[config.mk]
export PLATFORM = asap7
export DESIGN_NAME = alu_issue_stage
export DESIGN_NICKNAME = d
export VERILOG_FILES = /design/src/rtl/alu_issue_stage.sv
export SDC_FILE = /design/constraint.sdc
export NUM_CORES = 1
export LEC_CHECK = 0
export BUFFER_PORTS_ARGS = -buffer_cell BUFx2_ASAP7_75t_R
export CAP_MARGIN = 20
export CELL_PAD_IN_SITES_DETAIL_PLACEMENT = 1
export CELL_PAD_IN_SITES_GLOBAL_PLACEMENT = 1
export CORE_ASPECT_RATIO = 2
export CORE_MARGIN = 2.5
export CORE_UTILIZATION = 37
export CORNER = TC
export DETAILED_ROUTE_END_ITERATION = 6
export PLACE_DENSITY = 0.82
export SYNTH_ARGS = -nofsm -noshare
export SYNTH_HDL_FRONTEND = slang
export SYNTH_SLANG_ARGS = --single-unit
[constraint.sdc]
# times in ps, capacitances in fF
create_clock -name clk -period 285 [get_ports clk]
set_input_delay 57 -clock clk [delete_from_list [all_inputs] [get_ports clk]]
set_output_delay 57 -clock clk [all_outputs]
set_load 1 [all_outputs]
[src/rtl/alu_issue_stage.sv]
// ============================================================================
// alu_issue_stage: decode-to-ALU issue register with optional skid buffer.
// Optional feature macro: ALU_ISSUE_SKID_EN (two-entry skid, registered ready)
// Revision: 1.0
// ============================================================================
`default_nettype none

module alu_issue_stage #(
    parameter int XLEN = 32
) (
    input  logic            clk,
    input  logic            rst_n,
    input  logic            in_valid,
    output logic            in_ready,
    input  logic [6:0]      opcode,
    input  logic [2:0]      funct3,
    input  logic            funct7b5,
    input  logic [XLEN-1:0] rs1_data,
    input  logic [XLEN-1:0] rs2_data,
    input  logic [XLEN-1:0] imm,
    input  logic [XLEN-1:0] pc,
    input  logic [4:0]      rd_in,
    input  logic            flush,
    output logic            out_valid,
    input  logic            out_ready,
    output logic [XLEN-1:0] alu_in1,
    output logic [XLEN-1:0] alu_in2,
    output logic [3:0]      alu_ctrl,
    output logic [4:0]      rd_out,
    output logic            illegal
);

    localparam logic [3:0] c_ALU_ADD  = 4'b0010;
    localparam logic [3:0] c_ALU_SUB  = 4'b0110;
    localparam logic [3:0] c_ALU_AND  = 4'b0000;
    localparam logic [3:0] c_ALU_OR   = 4'b0001;
    localparam logic [3:0] c_ALU_SLL  = 4'b1000;
    localparam logic [3:0] c_ALU_SRL  = 4'b1001;
    localparam logic [3:0] c_ALU_SRA  = 4'b1011;
    localparam logic [3:0] c_ALU_BEQ  = 4'b1100;
    localparam logic [3:0] c_ALU_BNE  = 4'b1101;
    localparam logic [3:0] c_ALU_BGE  = 4'b1110;
    localparam logic [3:0] c_ALU_BLT  = 4'b1111;
    localparam logic [3:0] c_ALU_NONE = 4'b0111;

    localparam logic [6:0] c_OP_R      = 7'b0110011;
    localparam logic [6:0] c_OP_I      = 7'b0010011;
    localparam logic [6:0] c_OP_LOAD   = 7'b0000011;
    localparam logic [6:0] c_OP_STORE  = 7'b0100011;
    localparam logic [6:0] c_OP_JALR   = 7'b1100111;
    localparam logic [6:0] c_OP_BRANCH = 7'b1100011;
    localparam logic [6:0] c_OP_JAL    = 7'b1101111;

    // Entry layout: {illegal, ctrl, rd, in1, in2}
    localparam int c_EW = 2 * XLEN + 10;

    logic            w_ok;
    logic [3:0]      w_ctrl;
    logic [XLEN-1:0] w_in1;
    logic [XLEN-1:0] w_in2;
    logic [c_EW-1:0] w_dec;
    logic            w_in_xfer;

    logic            r_main_valid;
    logic [c_EW-1:0] r_main;

    always_comb begin
        w_ok   = 1'b0;
        w_ctrl = c_ALU_NONE;
        w_in1  = rs1_data;
        w_in2  = rs2_data;
        case (opcode)
            c_OP_R, c_OP_I: begin
                w_ok = 1'b1;
                if (opcode == c_OP_I) begin
                    w_in2 = imm;
                end
                case (funct3)
                    3'b000: w_ctrl = (opcode == c_OP_R && funct7b5) ? c_ALU_SUB : c_ALU_ADD;
                    3'b111: w_ctrl = c_ALU_AND;
                    3'b110: w_ctrl = c_ALU_OR;
                    3'b001: begin
                        w_ctrl = c_ALU_SLL;
                        if (opcode == c_OP_I) begin
                            w_in2 = {{(XLEN-5){1'b0}}, imm[4:0]};
                        end
                    end
                    3'b101: begin
                        w_ctrl = funct7b5 ? c_ALU_SRA : c_ALU_SRL;
                        if (opcode == c_OP_I) begin
                            w_in2 = {{(XLEN-5){1'b0}}, imm[4:0]};
                        end
                    end
                    default: w_ok = 1'b0;
                endcase
            end
            c_OP_LOAD, c_OP_STORE, c_OP_JALR: begin
                w_ok   = 1'b1;
                w_ctrl = c_ALU_ADD;
                w_in2  = imm;
            end
            c_OP_BRANCH: begin
                w_ok = 1'b1;
                case (funct3)
                    3'b000:  w_ctrl = c_ALU_BEQ;
                    3'b001:  w_ctrl = c_ALU_BNE;
                    3'b100:  w_ctrl = c_ALU_BLT;
                    3'b101:  w_ctrl = c_ALU_BGE;
                    default: w_ok   = 1'b0;
                endcase
            end
            c_OP_JAL: begin
                w_ok  = 1'b1;
                w_in1 = pc;
                w_in2 = imm;
            end
            default: w_ok = 1'b0;
        endcase
        // Undecodable instructions travel as a zeroed no-ALU entry.
        if (!w_ok) begin
            w_ctrl = c_ALU_NONE;
            w_in1  = '0;
            w_in2  = '0;
        end
    end

    assign w_dec     = {~w_ok, w_ctrl, (w_ok ? rd_in : 5'd0), w_in1, w_in2};
    assign w_in_xfer = in_valid & in_ready;

`ifdef ALU_ISSUE_SKID_EN
    logic            r_skid_valid;
    logic [c_EW-1:0] r_skid;

    always_ff @(posedge clk or negedge rst_n) begin
        if (!rst_n) begin
            r_main_valid <= 1'b0;
            r_main       <= '0;
            r_skid_valid <= 1'b0;
            r_skid       <= '0;
        end else if (flush) begin
            r_main_valid <= 1'b0;
            r_skid_valid <= 1'b0;
        end else if (!r_main_valid || out_ready) begin
            // Skid is full only while ready is low, so it never races an input.
            if (r_skid_valid) begin
                r_main       <= r_skid;
                r_main_valid <= 1'b1;
                r_skid_valid <= 1'b0;
            end else if (w_in_xfer) begin
                r_main       <= w_dec;
                r_main_valid <= 1'b1;
            end else begin
                r_main_valid <= 1'b0;
            end
        end else if (w_in_xfer) begin
            r_skid       <= w_dec;
            r_skid_valid <= 1'b1;
        end
    end

    assign in_ready = ~r_skid_valid;
`else
    always_ff @(posedge clk or negedge rst_n) begin
        if (!rst_n) begin
            r_main_valid <= 1'b0;
            r_main       <= '0;
        end else if (flush) begin
            r_main_valid <= 1'b0;
        end else if (!r_main_valid || out_ready) begin
            if (w_in_xfer) begin
                r_main       <= w_dec;
                r_main_valid <= 1'b1;
            end else begin
                r_main_valid <= 1'b0;
            end
        end
    end

    assign in_ready = ~r_main_valid | out_ready;
`endif

    assign out_valid = r_main_valid;
    assign illegal   = r_main[c_EW-1];
    assign alu_ctrl  = r_main[c_EW-2 -: 4];
    assign rd_out    = r_main[2*XLEN+4 -: 5];
    assign alu_in1   = r_main[2*XLEN-1 -: XLEN];
    assign alu_in2   = r_main[XLEN-1:0];

endmodule

`default_nettype wire
=== After elaboration in Yosys (flattened, before gate mapping) ===
Index checks and enable logic that the tools add are counted.

* Logic and storage cells: 51
* Output and inout bits: 76
* Bits in registers: 75
* Input port bits: 149

* Reductions and logical operators: 12
* Mux-type cells: 20
* Bitwise logic cells: 5
* Equality and inequality tests: 12

{| class="wikitable"
|+ Operators by type and width
! cell !! number
|-
| two-way mux 32 bit || 6
|-
| case mux 32 bit (2 select lines) || 1
|-
| == test 7 bit, second input constant || 3
|-
| case mux 4 bit (5 select lines) || 1
|-
| case mux 4 bit (4 select lines) || 1
|-
| == test 7 x 6 -> 1 bit, second input constant || 2
|-
| == test 3 bit, second input constant || 4
|-
| case mux 4 bit (3 select lines) || 1
|-
| OR reduction 4 bit || 2
|-
| == test 7 x 2 -> 1 bit, second input constant || 1
|-
| == test 7 x 5 -> 1 bit, second input constant || 1
|-
| two-way mux 1 bit || 5
|-
| two-way mux 5 bit || 1
|-
| OR reduction 5 bit || 1
|-
| two-way mux 4 bit || 1
|-
| OR reduction 2 bit || 2
|-
| == test 3 x 1 -> 1 bit, second input constant || 1
|-
| logical NOT 3 bit || 1
|-
| two-way mux 3 bit || 1
|-
| NOT 1 bit || 3
|-
| case mux 1 bit (3 select lines) || 1
|-
| AND reduction 3 bit || 1
|-
| OR reduction 3 bit || 1
|-
| two-way mux 2 bit || 1
|-
| other kinds (6) || 6
|}

=== Longest topological paths before layout ===
Gate-level depths: netlist of run 1.

* Depth after elaboration: 6
* Depth in mapped cells: 7
* Mapped depth without buffers: 5

=== Worst setup path before layout of run 1 ===
OpenSTA, ideal clock, no wires.

* Path kind: input port to flip-flop
* From: input opcode[1]
* To: register r_main[20]
* Library setup time: 18.8 ps
* Data required time: 266.2 ps
* Stages on the path: 6
* Arrival: 245.9 ps
* Slack: 20.3 ps
* Path buffers: 1
* Path through: AND2x2 -> AND5x1 -> AO211x2 -> BUFx2 -> AO221x1 -> OA21x2

* Cells in the longest elaborated chain, start to end: 6
* Elaborated cells between the ends (all ways): 15

{| class="wikitable"
|+ Ends and longest elaborated chain
! element !! line !! RTL
|-
| start: declaration || 15 || <nowiki>input logic [6:0] opcode,</nowiki>
|-
| == test 7 x 5 -> 1 bit || n/a ||
|-
| two-way mux 32 bit || 75 || <nowiki>if (opcode == c_OP_I) begin</nowiki>
|-
| two-way mux 32 bit || 84, 90 ||
|-
| two-way mux 32 bit || n/a ||
|-
| case mux 32 bit (2 select lines) || 72 || <nowiki>case (opcode)</nowiki>
|-
| two-way mux 32 bit (*) || 120 || <nowiki>if (!w_ok) begin</nowiki>
|-
| end signal: assignment || 171 || <nowiki>r_main <= w_dec;</nowiki>
|-
| end: declaration || 65 || <nowiki>logic [c_EW-1:0] r_main;</nowiki>
|}

Mark *: on every way between the ends. The rest lies on a longest branch, timed or not.
A chain may end at the register's enable or synchronous reset.

=== Final worst setup path of run 1 ===
* From: register r_main_valid, in the netlist out_valid
* To: register r_main[26]

* Cells in the longest elaborated chain, start to end: 4
* Elaborated cells between the ends (all ways): 6

{| class="wikitable"
|+ Ends and longest elaborated chain
! element !! line !! RTL
|-
| start: declaration || 64 || <nowiki>logic r_main_valid;</nowiki>
|-
| start signal: assignment || 165 || <nowiki>r_main_valid <= 1'b0;</nowiki>
|-
| start signal: assignment || 168 || <nowiki>r_main_valid <= 1'b0;</nowiki>
|-
| start signal: assignment || 172 || <nowiki>r_main_valid <= 1'b1;</nowiki>
|-
| NOT 1 bit || 179 || <nowiki>assign in_ready = ~r_main_valid | out_ready;</nowiki>
|-
| OR 1 bit || 179 ||
|-
| bitwise AND 1 bit || 128 || <nowiki>assign w_in_xfer = in_valid & in_ready;</nowiki>
|-
| AND reduction 3 bit (no source line) (*) || n/a ||
|}

Marks and branches as above.

==> results of run 1 <==
Yosys cell counts (3+ instances only):
cell	count
AO22x2	42
NOR2x1	5
OR5x1	3
AO221x1	20
AOI21x1	4
OA211x2	5
AO221x2	7
NAND2x1	4
OR3x1	4
BUFx2	24
OA21x2	32
AND2x2	63
AND4x2	5
DFFASRHQNx1	75
AND4x1	3
OR4x2	3
AO21x1	38
INVx1	88
how the worst min path moves through the flow:
stage	to	slack, ps	cells past startpoint
floorplan	out_valid$_DFFE_PN0P_	36	0
finish	r_main[8]$_DFFE_PN0P_	6	2
detailed placement	r_main[72]$_DFFE_PN0P_	57	1
global route	r_main[68]$_DFFE_PN0P_	4	2
CTS	r_main[68]$_DFFE_PN0P_	6	2
global placement	r_main[72]$_DFFE_PN0P_	56	1
kinds of logic after synthesis:
group           Yosys count  share of synthesized area, %
other cells               1                       0.07047
flops                    75                         45.81
compound gates          155                         30.35
simple gates             96                         14.28
buf+inv                 114                         9.490
stage by stage:
stage | utilization [%] | cell area (um^2)
after detailed placement | 52.31 | 85.85
after global placement | 52.31 | 85.85
final | 53.40 | 87.64
after global routing | 53.40 | 87.64
after floorplan | - | 65.30
after CTS | 53.40 | 87.64
worst max-delay path: stages (launching register included):
cell         delay (ps)
DFFASRHQNx1          69
NOR2x1               24
OR3x1                43
NOR2x1               15
AO21x2               29
BUFx6f               31
OA21x2               31
layer usage:
layer  share of wire (%)  vias up  GRT usage, %
M2                    26     2894         11.58
M6                     0        2             0
M5                    15        2         7.358
M3                    46      360         16.20
M7                     0        -             0
M1                     -     2049             -
M4                    12      179         4.622
power groups by stage:
stage	registers [mW]	clock network (mW)	logic, mW
after floorplan	0.195	0	0.0636
after global placement	0.195	0	0.122
after detailed placement	0.195	0	0.124
after CTS	0.189	0.218	0.124
after global routing	0.190	0.225	0.131
final	0.189	0.214	0.124
flip-flops by register name (all words and copies together), names as in the netlist:
name,flops
r_main,74
out_valid,1
layout make-up:
type	count	area share [%]
Clock buffer	13	1.797
Clock inverter	3	0.2495
Inverter	88	4.392
Multi-Input combinational cell	251	31.63
Sequential cell	75	32.44
Tap cell	134	4.458
Tie cell	75	3.743
Timing Repair Buffer	244	21.29
==> results.ini, run 1 <==
[critical_path]
worstSetupEndpoint = r_main[26]$_DFFE_PN0P_
worst_r2r_path_depth = 6
cp_max_fo = 31
endpoint_kind = flip-flop
crit_required_ps = 333
crit_type = reg -> reg
worstSetupStartpoint = out_valid$_DFFE_PN0P_
rr_startpoint = out_valid$_DFFE_PN0P_
cp_data_arrival_time_ps = 316
reg2reg_slack_ps = 17
rr_endpoint = r_main[26]$_DFFE_PN0P_
cp-start-kind = flip-flop

[sta]
relSlewSlack_pct = 47.11
setup_tns_ps = 0
holdWs_ps = 6.411
fin_crit_sh_pct = 94.02
fmax_mhz = 3732
rsz0062_at_grt = no
min_period_ps = 267.9
final_hold_viol_count = 0
tightest_slew_ps = 169.2
finClkSkew_ps = 3.433
layout_setup_ws_ps = 17.05
slew_violations = 0
setup_viol = 0

[clock_tree]
ctsResizeCount = 0
cts_tree = built
clk_path_buf_depth = 2
cts.htree.levels = 3
postCtsHoldBufs = 0
root_buffer = BUFx4
cts_sinks = 75
clk_pin_slew_ps = 24
numCtsBuffers = 9
cts_setup_buffers = 0
clk_latency_ps = 63

[worst_hold_path]
min_path_type = in -> async

[power]
cellInternalPower_mw = 0.3589
switchingPower_mw = 0.1683
p_clk_share_pct = 40.6
p_per_area_nw_per_um2 = 6015
power_switching_share_pct = 31.92
comb_power_share_pct = 23.5
leakage_nw = 71.17
vdd_drop_max_uv = 2203
power_mw = 0.5272
pwr-share-seq_pct = 35.9

[die]
rows = 67
core-area_um2 = 164.1
dieWidth_um = 14.16
start_util_pct = 37.82
ioPinCount = 225
die_h_um = 23.32
die_area_um2 = 330.1

[drt]
first_pass_iters = 4
dr_wl_m3_mm = 1.036
ant_nets = 0
post-route-drc-count = 0
vias_per_cell = 6.213
wl_per_cell_um = 2.524
drt_iter0_drc = 163
drt-total-wl_mm = 2.229
vias = 5486
m2_length_um = 587
m4_length_um = 273

[layout]
drive_gt1_share_pct = 56.21
fillers = 1257
antenna_cells = 0
layout_commonest_cell = BUFx2
fin_nets = 893
seqCellArea_um2 = 28.43
multi_input_area_um2 = 27.72
layout-area-overhead-vs-synth_pct = 41.20
final_cell_mix = BUFx2 (225), INVx1 (88), DFFASRHQNx1 (75), TIEHIx1 (75), AND2x2 (63)
fin_cells = 883

[synth]
synth_cells = 441
synth_seq_cells = 75
yosysTopAreaCellShare_pct = 45.81
synth_area_leader_cell = DFFASRHQNx1
synthTopCellsByArea = DFFASRHQNx1 (46%), AO22x2 (9.9%), AND2x2 (8.9%), INVx1 (6.2%), AO21x1 (5.4%)
netlist_area_um2 = 62.07
yosysWarningCount = 1
syn_avg_cell_area_um2 = 0.1407
seq_area_frac_synth_pct = 45.81
yosysUniqueCellTypes = 29
synth-main-ff-cell = DFFASRHQNx1
ys_async_sr_fraction_pct = 100.0

[global_route]
grt_max_degree = 76
grt_pass1_vias = 5723
overflow = 0
grt_pass1_wl_mm = 3.232
grt.total_usage_pct = 8.042

[flow_run]
maxCapViolCount = 0

[placement]
gp_congestion = 0.5653
dp_hpwl_mm = 1.886
io_buffers = 224
place_inst = 867
dpl_worst_slack_ps = -10.36

[run_status]
run_status = finished clean

(Power assumes the default switching activity.)
==> run 2: changes to the inputs <==
- ABC_AREA: unset -> 1
- CORE_UTILIZATION: 37 -> 39
- PLACE_DENSITY: 0.82 -> 0.83
==> results.ini, run 2 <==
[critical_path]
reg2reg_slack_ps = 24
cp_data_arrival_time_ps = 318
cp-start-kind = flip-flop
worst_r2r_path_depth = 6
worstSetupEndpoint = r_main[70]$_DFFE_PN0P_
endpoint_kind = flip-flop
worstSetupStartpoint = out_valid$_DFFE_PN0P_
rr_startpoint = out_valid$_DFFE_PN0P_
rr_endpoint = r_main[70]$_DFFE_PN0P_
crit_type = reg -> reg
crit_required_ps = 343
cp_max_fo = 20

[clock_tree]
clk_latency_ps = 63
numCtsBuffers = 9
clk_pin_slew_ps = 24
cts.htree.levels = 3
cts_sinks = 75
ctsResizeCount = 0
cts_tree = built
cts_setup_buffers = 0
root_buffer = BUFx4
postCtsHoldBufs = 0
clk_path_buf_depth = 2

[drt]
post-route-drc-count = 0
vias = 6237
wl_per_cell_um = 2.325
drt_iter0_drc = 58
vias_per_cell = 5.851
drt-total-wl_mm = 2.478
first_pass_iters = 4
ant_nets = 0

[die]
dieWidth_um = 14.88
ioPinCount = 225
die_area_um2 = 368.4
start_util_pct = 39.86
rows = 72
core-area_um2 = 191.1
die_h_um = 24.76

[sta]
holdWs_ps = 2.942
layout_setup_ws_ps = 24.35
min_period_ps = 260.6
slew_violations = 0
fmax_mhz = 3837
tightest_slew_ps = 197.1
final_hold_viol_count = 0
rsz0062_at_grt = no
fin_crit_sh_pct = 91.46
relSlewSlack_pct = 38.40
finClkSkew_ps = 3.753
setup_viol = 0
setup_tns_ps = 0

[power]
power_mw = 0.5902
leakage_nw = 81.77
p_per_area_nw_per_um2 = 5694
vdd_drop_max_uv = 2278

[run_status]
run_status = finished clean

[synth]
yosysUniqueCellTypes = 25
synth_seq_cells = 75
synth_area_leader_cell = DFFASRHQNx1
yosysTopAreaCellShare_pct = 37.33
synth_most_common_cell = INVx1
synth-main-ff-cell = DFFASRHQNx1
synthTopCellsByArea = DFFASRHQNx1 (37%), OAI21x1 (10%), INVx1 (9.1%), OAI22x1 (7.1%), NOR3x1 (7.0%)
ys_async_sr_fraction_pct = 100.0
synth_cells = 603
netlist_area_um2 = 76.15
seq_area_frac_synth_pct = 37.33
yosysWarningCount = 1
syn_avg_cell_area_um2 = 0.1263
yosys-top-cells-count = INVx1 (158), DFFASRHQNx1 (75), OAI21x1 (68)

[placement]
placed_area_um2 = 101.8
io_buffers = 224
gp_congestion = 0.5618
dpl_worst_slack_ps = -9.574
dp_hpwl_mm = 2.122

[global_route]
grt_use_m2_pct = 13.32
grtUsagem3_pct = 16.29
grt_use_m4_pct = 4.478
grt_pass1_wl_mm = 3.671
grt-busiest-layer = M3
overflow = 0
grt_pass1_vias = 6358
grt_max_degree = 76
grt.total_usage_pct = 8.076

[layout]
largest-register = r_main
drive_gt1_share_pct = 32.43
largest_reg_flops = 74
final_cell_mix = BUFx2 (227), INVx1 (157), DFFASRHQNx1 (75), TIEHIx1 (75), OAI21x1 (68)
layout-area-overhead-vs-synth_pct = 36.13
fin_nets = 1066
design_area_um2 = 103.7
antenna_cells = 0
layout_commonest_cell = BUFx2

[flow_run]
maxCapViolCount = 0

[worst_hold_path]
min_path_type = in -> async

[run 2: metrics by stage]
step	instances	utilization (%)
finish	1066	54.26
detailed placement	1050	53.27
floorplan	677	-
CTS	1066	54.26
global placement	1050	53.27
global route	1066	54.26
[run 2: power breakdown]
group,internal (mW),leakage (nW),switching [mW],total (mW)
logic,0.0722,68.5,0.0945,0.167
registers,0.193,10.9,0.00513,0.198
clock network,0.119,2.37,0.106,0.225
[run 2: cell families after synthesis]
logic type	share of synthesized area, %
compound gates	27.40
buf+inv	13.40
flops	37.33
simple gates	21.81
other cells	0.05744
[run 2: per-layer routing]
layer | vias up | routed length (um)
M1 | 2425 | -
M2 | 3281 | 713
M3 | 393 | 1185
M4 | 138 | 301
M5 | 0 | 278
M6 | 0 | 0
M7 | - | 0
[run 2: final cells by class]
type	instances	area, um^2
clock buffers	16	1.895
repair buffers	266	21.40
tie cells	75	3.281
inverters	159	6.984
multi-input cells	331	37.47
fillers	1477	87.39
well taps	144	4.199
flip-flops and latches	75	28.43
[run 2: worst min path at each step]
stage                                        end  slack, ps  cells past startpoint
after floorplan            out_valid$_DFFE_PN0P_         36                      0
after global placement    r_main[45]$_DFFE_PN0P_         57                      1
after detailed placement  r_main[72]$_DFFE_PN0P_         57                      1
after CTS                 r_main[65]$_DFFE_PN0P_          4                      3
after global routing      r_main[67]$_DFFE_PN0P_          1                      3
final                     r_main[26]$_DFFE_PN0P_          3                      2
[run 2: critical path: stages (launching register included)]
cell,delay [ps]
DFFASRHQNx1,65
NOR2x1,24
NOR2x1,30
BUFx3,54
AND3x1,39
AND3x1,28
AOI21x1,11
==> run 3: changes to the inputs <==
- REMOVE_ABC_BUFFERS: unset -> 1
==> results.ini, run 3 (same netlist as run 2, synthesis figures left out) <==
[sta]
finClkSkew_ps = 4.474
fmax_mhz = 3761
fin_crit_sh_pct = 93.29
slew_violations = 0
final_hold_viol_count = 0
relSlewSlack_pct = 49.49
holdWs_ps = 7.008
min_period_ps = 265.9
setup_tns_ps = 0
rsz0062_at_grt = no
tightest_slew_ps = 161.6
setup_viol = 0

[global_route]
grt_max_degree = 76
grt_use_m2_pct = 13.26
grt_pass1_wl_mm = 3.683
overflow = 0
grt_pass1_vias = 6281
grt.total_usage_pct = 8.062
grt-busiest-layer = M3
grt_use_m4_pct = 4.436
grtUsagem3_pct = 17.22

[clock_tree]
root_buffer = BUFx4
clk_pin_slew_ps = 23
cts_tree = built
clk_path_buf_depth = 2
ctsResizeCount = 0
cts_sinks = 75
postCtsHoldBufs = 0
cts_setup_buffers = 0
numCtsBuffers = 9
clk_latency_ps = 64
cts.htree.levels = 3

[placement]
dp_hpwl_mm = 2.135
io_buffers = 224
placed_area_um2 = 101.1
gp_congestion = 0.5561

[die]
core-area_um2 = 191.1
rows = 72
die_area_um2 = 368.4
dieWidth_um = 14.88
die_h_um = 24.76
ioPinCount = 225
start_util_pct = 39.86

[worst_hold_path]
min_path_type = in -> reg
hold_end = r_main[64]$_DFFE_PN0P_
hold_start = rd_in[0]
whs_path_depth = 3

[power]
p_per_area_nw_per_um2 = 5560
leakage_nw = 79.49
vdd_drop_max_uv = 2004
power_mw = 0.5711

[critical_path]
worst_r2r_path_depth = 5
reg2reg_slack_ps = 19
worstPathCellList = NOR2x1 -> NOR2x1 -> BUFx6f -> BUFx6f -> OAI22x1
critPathSlowestCell = DFFASRHQNx1
cp_data_arrival_time_ps = 310
rr_endpoint = r_main[55]$_DFFE_PN0P_
cp-start-kind = flip-flop
endpoint_kind = flip-flop
rr_startpoint = out_valid$_DFFE_PN0P_
crit_type = reg -> reg
critPathMaxStageDelay_ps = 69
cp_max_fo = 27
crit_family = flip-flops
crit_required_ps = 329
cp_num_cells = 5
path_buf_inv = 2

[layout]
multi_input_area_um2 = 37.47
seqCellArea_um2 = 28.43
antenna_cells = 0
final_cell_mix = BUFx2 (225), INVx1 (157), DFFASRHQNx1 (75), TIEHIx1 (75), OAI21x1 (68)
fin_nets = 1062
fillers = 1487
layout-area-overhead-vs-synth_pct = 34.87
largest_reg_flops = 74
finalCoreUtilization_pct = 53.75
drive_gt1_share_pct = 31.99
layout_commonest_cell = BUFx2
largest-register = r_main
design_area_um2 = 102.7

[drt]
ant_nets = 0
vias = 6216
first_pass_iters = 4
wl_per_cell_um = 2.331
post-route-drc-count = 0
drt_iter0_drc = 97
vias_per_cell = 5.864
drt-total-wl_mm = 2.471

[flow_run]
maxCapViolCount = 0

[run_status]
run_status = finished clean

-- run 3: worst max path at each step --
stage                               start                     end  slack (ps)
finish              out_valid$_DFFE_PN0P_  r_main[55]$_DFFE_PN0P_          19
global route        out_valid$_DFFE_PN0P_  r_main[55]$_DFFE_PN0P_          11
CTS                 out_valid$_DFFE_PN0P_  r_main[47]$_DFFE_PN0P_          22
detailed placement              opcode[3]  r_main[57]$_DFFE_PN0P_         -12
global placement                opcode[5]  r_main[46]$_DFFE_PN0P_          -8
floorplan                       opcode[5]  r_main[73]$_DFFE_PN0P_        -477
-- run 3: through the flow --
| stage | setup WS, ps | cells |
|---|---|---|
| final | 19.11 | 1060 |
| after global placement | -8.186 | 1046 |
| after CTS | 21.64 | 1060 |
| after detailed placement | -11.67 | 1046 |
| after floorplan | -477.0 | 640 |
| after global routing | 10.96 | 1060 |
-- run 3: layer usage --
metal / vias up / wire (um)
M5: 0 / 215
M4: 126 / 285
M6: 0 / 0
M1: 2415 / -
M7: - / 0
M2: 3314 / 729
M3: 361 / 1241
-- run 3: worst reg2reg max path, stage by stage (launching register included) --
cell and delay (ps):
DFFASRHQNx1 69, NOR2x1 24, NOR2x1 37, BUFx6f 37, BUFx6f 30, OAI22x1 49
-- run 3: final cells by class --
type                            instances  share of cell area, %
Clock buffer                           13                  1.505
Clock inverter                          1                0.08518
Inverter                              159                  6.800
Multi-Input combinational cell        331                  36.48
Sequential cell                        75                  27.68
Tap cell                              144                  4.089
Tie cell                               75                  3.194
Timing Repair Buffer                  262                  20.16
-- run 3: power breakdown --
group          internal, mW  switching [mW]
Combinational        0.0719          0.0941
Clock                0.0998           0.107
Sequential            0.193         0.00515
Total                 0.365           0.206
